--- config.mk ---
export PLATFORM = ihp-sg13g2
export DESIGN_NAME = world_mem_arbiter
export DESIGN_NICKNAME = d
export VERILOG_FILES = /design/src/rtl/world_mem_arbiter.sv
export SDC_FILE = /design/constraint.sdc
export NUM_CORES = 1
export LEC_CHECK = 0
export BUFFER_PORTS_ARGS = -buffer_cell sg13g2_buf_2
export CORE_MARGIN = 22
export CORE_UTILIZATION = 45
export DETAILED_ROUTE_END_ITERATION = 8
export HOLD_SLACK_MARGIN = 0.08
export PLACE_DENSITY_LB_ADDON = 0.25
export SLEW_MARGIN = 10
export SYNTH_ARGS = -nofsm -noshare
export SYNTH_HDL_FRONTEND = slang
export SYNTH_SLANG_ARGS = --single-unit
--- constraint.sdc ---
create_clock -name iclk -period 2.7 [get_ports iclk]
set_input_delay 0.27 -clock iclk [delete_from_list [all_inputs] [get_ports iclk]]
set_output_delay 0.27 -clock iclk [all_outputs]
set_load 0.05 [all_outputs]
--- src/rtl/world_mem_arbiter.sv ---
`default_nettype none
// ============================================================================
//  Module      : world_mem_arbiter
//  Description : Shares the single-port world-cell RAM between the display
//                scan reader (strict priority) and the ant engine. It also
//                sweeps the grid to colour 0 on reset or on a clear request,
//                and paces the engine with one step pulse every STEP_DIV
//                frames.
//  Revision    : 1.0 - initial release
// ============================================================================
module world_mem_arbiter #(
    parameter int ADDR_W   = 12,
    parameter int DATA_W   = 3,
    parameter int STEP_DIV = 1
) (
    input  logic              iclk,
    input  logic              irst,
    input  logic              ivs,
    input  logic              ienable,
    input  logic              iclear,
    input  logic              idisp_req,
    input  logic [ADDR_W-1:0] idisp_addr,
    output logic              odisp_valid,
    output logic [DATA_W-1:0] odisp_data,
    input  logic              iant_req,
    input  logic              iant_we,
    input  logic [ADDR_W-1:0] iant_addr,
    input  logic [DATA_W-1:0] iant_wdata,
    output logic              oant_ack,
    output logic              oant_rvalid,
    output logic [DATA_W-1:0] oant_rdata,
    output logic              ostep,
    output logic              oclear_busy,
    output logic [ADDR_W-1:0] omem_addr,
    output logic              omem_we,
    output logic [DATA_W-1:0] omem_wdata,
    input  logic [DATA_W-1:0] imem_rdata
);

    typedef enum logic [0:0] {
        ST_CLEAR = 1'b0,
        ST_IDLE  = 1'b1
    } state_t;

    // Owner of a RAM slot as it travels down the read-return pipeline.
    localparam logic [1:0] OWN_NONE = 2'd0;
    localparam logic [1:0] OWN_DISP = 2'd1;
    localparam logic [1:0] OWN_ANT  = 2'd2;

    localparam logic [ADDR_W-1:0] ADDR_LAST = '1;

    // STEP_DIV=1 would give a zero-width counter; keep one bit that stays 0.
    localparam int              CNT_W    = (STEP_DIV > 1) ? $clog2(STEP_DIV) : 1;
    localparam logic [CNT_W-1:0] CNT_LAST = CNT_W'(STEP_DIV - 1);

    state_t              state;
    logic [ADDR_W-1:0]   clear_addr;
    logic [1:0]          tag0_owner;
    logic                tag0_zero;
    logic [1:0]          tag1_owner;
    logic                tag1_zero;
    logic                vs_prev;
    logic [CNT_W-1:0]    frame_cnt;

    logic                clear_go;
    logic                ant_go;
    logic                disp_zero;
    logic                vs_rise;

    // Slot decisions for this cycle: clear beats everything, display beats
    // the ant, and a request is never granted while its ack is still showing.
    always_comb begin
        clear_go  = (state == ST_IDLE) && iclear;
        ant_go    = (state == ST_IDLE) && !iclear && !idisp_req && iant_req && !oant_ack;
        disp_zero = (state == ST_CLEAR) || iclear;
        vs_rise   = ivs && !vs_prev;
    end

    // Arbitration state machine driving the registered RAM port.
    always_ff @(posedge iclk) begin
        if (irst) begin
            state       <= ST_CLEAR;
            clear_addr  <= '0;
            omem_addr   <= '0;
            omem_we     <= 1'b0;
            omem_wdata  <= '0;
            oant_ack    <= 1'b0;
            oclear_busy <= 1'b1;
        end else begin
            oant_ack <= 1'b0;
            case (state)
                ST_CLEAR: begin
                    omem_we     <= 1'b1;
                    omem_wdata  <= '0;
                    omem_addr   <= clear_addr;
                    clear_addr  <= clear_addr + 1'b1;
                    oclear_busy <= 1'b1;
                    if (clear_addr == ADDR_LAST) begin
                        state <= ST_IDLE;
                    end
                end
                default: begin
                    omem_we     <= 1'b0;
                    oclear_busy <= 1'b0;
                    if (clear_go) begin
                        state       <= ST_CLEAR;
                        clear_addr  <= '0;
                        oclear_busy <= 1'b1;
                    end else if (idisp_req) begin
                        omem_addr <= idisp_addr;
                    end else if (ant_go) begin
                        omem_addr  <= iant_addr;
                        omem_we    <= iant_we;
                        omem_wdata <= iant_wdata;
                        oant_ack   <= 1'b1;
                    end
                end
            endcase
        end
    end

    // Two-stage owner tag pipeline matching the RAM read latency, then the
    // registered return to whichever requester issued the slot.
    always_ff @(posedge iclk) begin
        if (irst) begin
            tag0_owner  <= OWN_NONE;
            tag0_zero   <= 1'b0;
            tag1_owner  <= OWN_NONE;
            tag1_zero   <= 1'b0;
            odisp_valid <= 1'b0;
            odisp_data  <= '0;
            oant_rvalid <= 1'b0;
            oant_rdata  <= '0;
        end else begin
            if (idisp_req) begin
                tag0_owner <= OWN_DISP;
            end else if (ant_go && !iant_we) begin
                tag0_owner <= OWN_ANT;
            end else begin
                tag0_owner <= OWN_NONE;
            end
            // During a sweep the RAM is not read, so the data must be zeroed.
            tag0_zero  <= idisp_req && disp_zero;
            tag1_owner <= tag0_owner;
            tag1_zero  <= tag0_zero;

            odisp_valid <= (tag1_owner == OWN_DISP);
            oant_rvalid <= (tag1_owner == OWN_ANT);
            if (tag1_owner == OWN_DISP) begin
                odisp_data <= tag1_zero ? '0 : imem_rdata;
            end
            if (tag1_owner == OWN_ANT) begin
                oant_rdata <= imem_rdata;
            end
        end
    end

    // Frame counter producing one step pulse every STEP_DIV vsync rises.
    always_ff @(posedge iclk) begin
        if (irst) begin
            vs_prev   <= 1'b0;
            frame_cnt <= '0;
            ostep     <= 1'b0;
        end else begin
            vs_prev <= ivs;
            ostep   <= 1'b0;
            if (!ienable || (state != ST_IDLE)) begin
                frame_cnt <= '0;
            end else if (vs_rise) begin
                if (frame_cnt == CNT_LAST) begin
                    frame_cnt <= '0;
                    ostep     <= 1'b1;
                end else begin
                    frame_cnt <= frame_cnt + 1'b1;
                end
            end
        end
    end

endmodule
`default_nettype wire

# --- Word-level counts from Yosys, hierarchy flattened ---
# Cells that the tools add are included.
word_totals:
  regBits: 48
  in_bits: 38
  out_inout_bits: 27
  word_cells: 74
classes:
  addsub: 2
  eq_ne: 6
  mux: 20
  n_bitwise: 4
  reduce_logical: 23
ops:
  columns: ["cell", "n"]
  rows:
  - ["12-bit two-way mux", 6]
  - ["12-bit by 1-bit adder with 12-bit output, second input constant", 1]
  - ["12-bit equality test, second input constant", 1]
  - ["1-bit two-way mux", 12]
  - ["1-bit logical AND", 8]
  - ["1-bit logical NOT", 6]
  - ["2-bit OR reduction", 3]
  - ["1-bit inverter", 4]
  - ["4-bit OR reduction", 1]
  - ["3-bit two-way mux", 1]
  - ["3-bit by 2-bit != test with 1-bit output, second input constant", 1]
  - ["3-bit AND reduction", 1]
  - ["3-bit OR reduction", 1]
  - ["2-bit by 1-bit equality test with 1-bit output, second input constant", 1]
  - ["2-bit equality test, second input constant", 1]
  - ["1-bit logical OR", 2]
  - ["2-bit two-way mux", 1]
  - ["2-bit by 1-bit != test with 1-bit output, second input constant", 1]
  - ["2-bit != test, second input constant", 1]
  - ["2-bit AND reduction", 1]
  - ["1-bit adder, second input constant", 1]

# --- Longest topological paths before layout ---
logic_depth:
  word_depth: 9
  ltp_mapped: 6
  mapped_depth_nobuf: 4

# --- Worst setup path before layout ---
# OpenSTA, ideal clock, no wires.
synth_timing:
  path_type: "in2reg"
  start: "input idisp_req"
  end: "register omem_wdata[0]"
  setup_time_ps: 117
  arrival_time_ps: 920
  t_required_ps: 2583
  slack_ps: 1663
  stages: 4
  n_path_buf: 1
  cell_sequence: "buf_1 > nor4_2 > mux2_1 > and2_1"
synth_between:
  elab_chain_len: 5
  word_cells_on_any_way: 6
  cone_classes: "bitwise: 1; reduce/logical: 5"
synth_lines:
  columns: ["item", "line", "text"]
  rows:
  - ["start: declaration", "21", "input logic idisp_req,"]
  - ["1-bit logical NOT", "74", "ant_go = (state == ST_IDLE) && !iclear && !idisp_req && iant_req && !oant_ack;"]
  - ["1-bit logical AND (3 in series)", "74", null]
  - ["3-bit AND reduction (no source line) (*)", null, null]
  - ["end signal: assignment", "114", "omem_wdata <= iant_wdata;"]
  - ["end: declaration", "36", "output logic [DATA_W-1:0] omem_wdata,"]
# Every way passes the cells marked *; elsewhere a longest branch is shown, timed or not.
# A chain may end at the register's enable or synchronous reset.

# --- Worst setup path after layout ---
layout_timing:
  start: "register state"
  end: "register omem_addr[9]"
layout_between:
  elab_chain_len: 6
  word_cells_on_any_way: 9
  cone_classes: "eq/ne: 2; mux: 1; reduce/logical: 6"
layout_lines:
  columns: ["item", "line", "text"]
  rows:
  - ["start: declaration", "56", "state_t state;"]
  - ["start signal: assignment", "82", "state <= ST_CLEAR;"]
  - ["start signal: assignment", "99", "state <= ST_IDLE;"]
  - ["start signal: assignment", "106", "state <= ST_CLEAR;"]
  - ["1-bit logical AND (4 in series)", "74", null]
  - ["3-bit by 2-bit != test with 1-bit output (no source line)", null, null]
  - ["2-bit AND reduction (no source line)", null, null]
  - ["end signal: assignment", "95", "omem_addr <= clear_addr;"]
  - ["end signal: assignment", "110", "omem_addr <= idisp_addr;"]
  - ["end signal: assignment", "112", "omem_addr <= iant_addr;"]
  - ["end: declaration", "34", "output logic [ADDR_W-1:0] omem_addr,"]
# Several ways; a longest one is shown, not always the timed one.

==> impl_metrics.json <==
{
  "yosysUniqueCellTypes": 23,
  "hp-class": "primary input to flip-flop",
  "antenna_found_initial": 0,
  "synth_cells": 240,
  "synth-xor-area-share_pct": 0,
  "cts-hold-fix-buffers": 0,
  "worst_slew_pin_slew_ns": 0.291,
  "remaining_drc_errors": 0,
  "insertedDiodeCount": 0,
  "syn_avg_cell_area_um2": 17.0,
  "netlist_area_um2": 4080,
  "hp-start": "iant_we",
  "reg2reg_slack_ns": 1.45,
  "cp-endpoint": "omem_addr[9]",
  "drt_iter0_drc": 73,
  "nWellTaps": 0,
  "gr-usage-all-layers_pct": 5.99,
  "timing.rr.end": "omem_addr[9]",
  "worst_setup_path_start_kind": "flip-flop",
  "die_h_um": 139,
  "synth_comb_area_leader": "simple AND/OR/NAND/NOR gates",
  "clockPowerShare_pct": 21.2,
  "detail-route-antenna-nets": 0,
  "pwr-share-comb_pct": 5.6,
  "post_cts_resized": 0,
  "ios": 65,
  "total_leakage_power_nw": 255,
  "max_freq_mhz": 799,
  "cts_sinks": 47,
  "h-tree-depth": 3,
  "grtUsagemetal3_pct": 9.19,
  "wl_mm": 8.02,
  "finalCritPeriodShare_pct": 46.3,
  "grt_overflow": 0,
  "io_buffers": 64,
  "wl_per_cell_um": 22.2,
  "synth_common_cells": "47 x dfrbpq_1, 27 x o21ai_1, 25 x nand3_1, 21 x nand2_1, 19 x nor2_1",
  "gp_congestion": 0.510,
  "worstReg2RegStart": "state",
  "synth_seq_cells": 47,
  "power.switching_w": 0.000196,
  "clock-root-buffer": "buf_4",
  "rr_worst_depth": 5,
  "cts_setup_buffers": 0,
  "finalMaxSlewViolations": 0,
  "busiest_layer": "Metal2",
  "vdd_drop_max_v": 0.00128,
  "die_area_um2": 19400,
  "synthSimpleGateAreaFrac_pct": 26.0,
  "hpwlAfterDp_mm": 6.57,
  "maxCapViolations": 0,
  "synth_ff_type": "dfrbpq_1",
  "synth_top_area_share_pct": 56.4,
  "sequentialPowerShare_pct": 73.3,
  "ys.warnings.count": 1,
  "critPathRequiredTime_ns": 2.80,
  "fp-row-count": 25,
  "clock_path_buffers": 2,
  "cp-end-kind": "flip-flop",
  "path_clk_slew_ns": 0.05,
  "ys_seq_area_share_pct": 56.4,
  "setup_total_negative_slack_ns": 0,
  "setup_viol": 0,
  "slew_headroom_pct": 88.4,
  "grt_pass1_vias": 1955,
  "fin_skew_ns": 0.00825,
  "crit_type": "flip-flop to flip-flop",
  "powerDensity_nw_per_um2": 252,
  "fin_nets": 401,
  "synthMuxAreaShare_pct": 3.56,
  "wirelength_metal2_mm": 4.33,
  "synth_largest_area_cell": "dfrbpq_1",
  "insertion_delay_ns": 0.24,
  "coreArea_um2": 8980,
  "syn2layout_area_growth_pct": 26.1,
  "grtUsagemetal2_pct": 15.6,
  "dr.pass1.iters": 4,
  "cts_tree": "done",
  "swShare_pct": 15.1,
  "synth_compound_area_share_pct": 11.0,
  "rsz0062_at_grt": "no",
  "grtUsagemetal4_pct": 0,
  "arrival_ns": 1.35,
  "die_w_um": 139,
  "cp-startpoint": "state",
  "drv_fanout": 0,
  "path_max_fanout": 8,
  "vias_per_cell": 5.19,
  "p_int_w": 0.00110,
  "numCtsBuffers": 9,
  "fin_crit_ns": 1.25,
  "route.metal3.wl_mm": 3.61,
  "outcome": "complete, no violations",
  "whs_ns": 0.161,
  "grt_max_degree": 9,
  "hold_violations": 0,
  "vias": 1878,
  "yosysMostFrequentCell": "dfrbpq_1",
  "start_util_pct": 45.4,
  "synth_area_leaders": "dfrbpq_1 56%, o21ai_1 6.0%, nand3_1 5.6%",
  "grt_pass1_wl_mm": 12.5,
  "final_layout_size_suffix_gt1_share_pct": 21.0,
  "metal4WireLength_um": 79
}
-- kinds of logic after synthesis --
kind of cell	count (synthesis)
and+or+nand+nor	119
other	1
buffers and inverters	17
DFF	47
muxes	8
AOI/OAI and AO/OA	48
-- worst min path at each step --
stage,endpoint,slack [ns],cells after the start
floorplan,ostep,0.22,1
global placement,ostep,0.22,1
detailed placement,ostep,0.22,1
CTS,tag0_owner[1],0.15,2
global route,tag0_owner[1],0.14,2
finish,tag0_owner[1],0.16,2
-- final cells by class --
type,instances,area (um2)
Clock buffer,9,131
Inverter,5,27.2
Multi-Input combinational cell,175,1650
Tie cell,47,341
Sequential cell,47,2300
Timing Repair Buffer,78,682
Clock inverter,1,5.44
Fill cell,529,3840
-- per-stage QoR --
step | cell area, um2 | util [%] | cells | total power (W) | worst slack, ns
2_1_floorplan | 4410 | - | 286 | 0.00100 | 1.66
3_3_place_gp | 5010 | 55.8 | 352 | 0.00103 | 1.43
3_5_place_dp | 5010 | 55.8 | 352 | 0.00104 | 1.40
4_1_cts | 5140 | 57.3 | 362 | 0.00131 | 1.46
5_1_grt | 5140 | 57.3 | 362 | 0.00134 | 1.31
6_report | 5140 | 57.3 | 362 | 0.00130 | 1.45
-- power groups by stage --
| stage | Clock [W] | Sequential (W) | Combinational [W] |
|---|---|---|---|
| floorplan | 0 | 0.000970 | 0.0000343 |
| global placement | 0 | 0.000963 | 0.0000714 |
| detailed placement | 0 | 0.000964 | 0.0000717 |
| CTS | 0.000287 | 0.000951 | 0.0000719 |
| global route | 0.000312 | 0.000950 | 0.0000800 |
| finish | 0.000275 | 0.000951 | 0.0000722 |
-- registers in the layout, indices dropped and copies added (netlist names), 2 cells and up --
signal      count
clear_addr     12
omem_addr      12
oant_rdata      3
odisp_data      3
omem_wdata      3
tag0_owner      2
tag1_owner      2
-- metal layers --
metal	vias to the layer above	share of wire, %
Metal2	812	54
Metal5	-	0
Metal3	14	45
Metal1	1052	-
Metal4	0	0.98
-- cells in the final DEF, fill, tap and decap left out --
master    instances
a21o_1            3
a21oi_1          17
a22oi_1           1
and2_1           12
and4_1            1
buf_1            14
buf_2            64
buf_4             9
dfrbpq_1         47
inv_1             6
mux2_1            8
nand2_1          21
nand2b_1         17
nand3_1          25
nand3b_1          4
nand4_1           2
nor2_1           19
nor2b_1          11
nor3_1            2
nor3_2            2
nor4_1            2
nor4_2            1
o21ai_1          27
tiehi            47
-- critical path, stage by stage (launching register included) --
cell,delay (ns)
dfrbpq_1,0.21
buf_1,0.13
a21oi_1,0.26
o21ai_1,0.20
buf_1,0.19
o21ai_1,0.12
(Power assumes the default switching activity.)
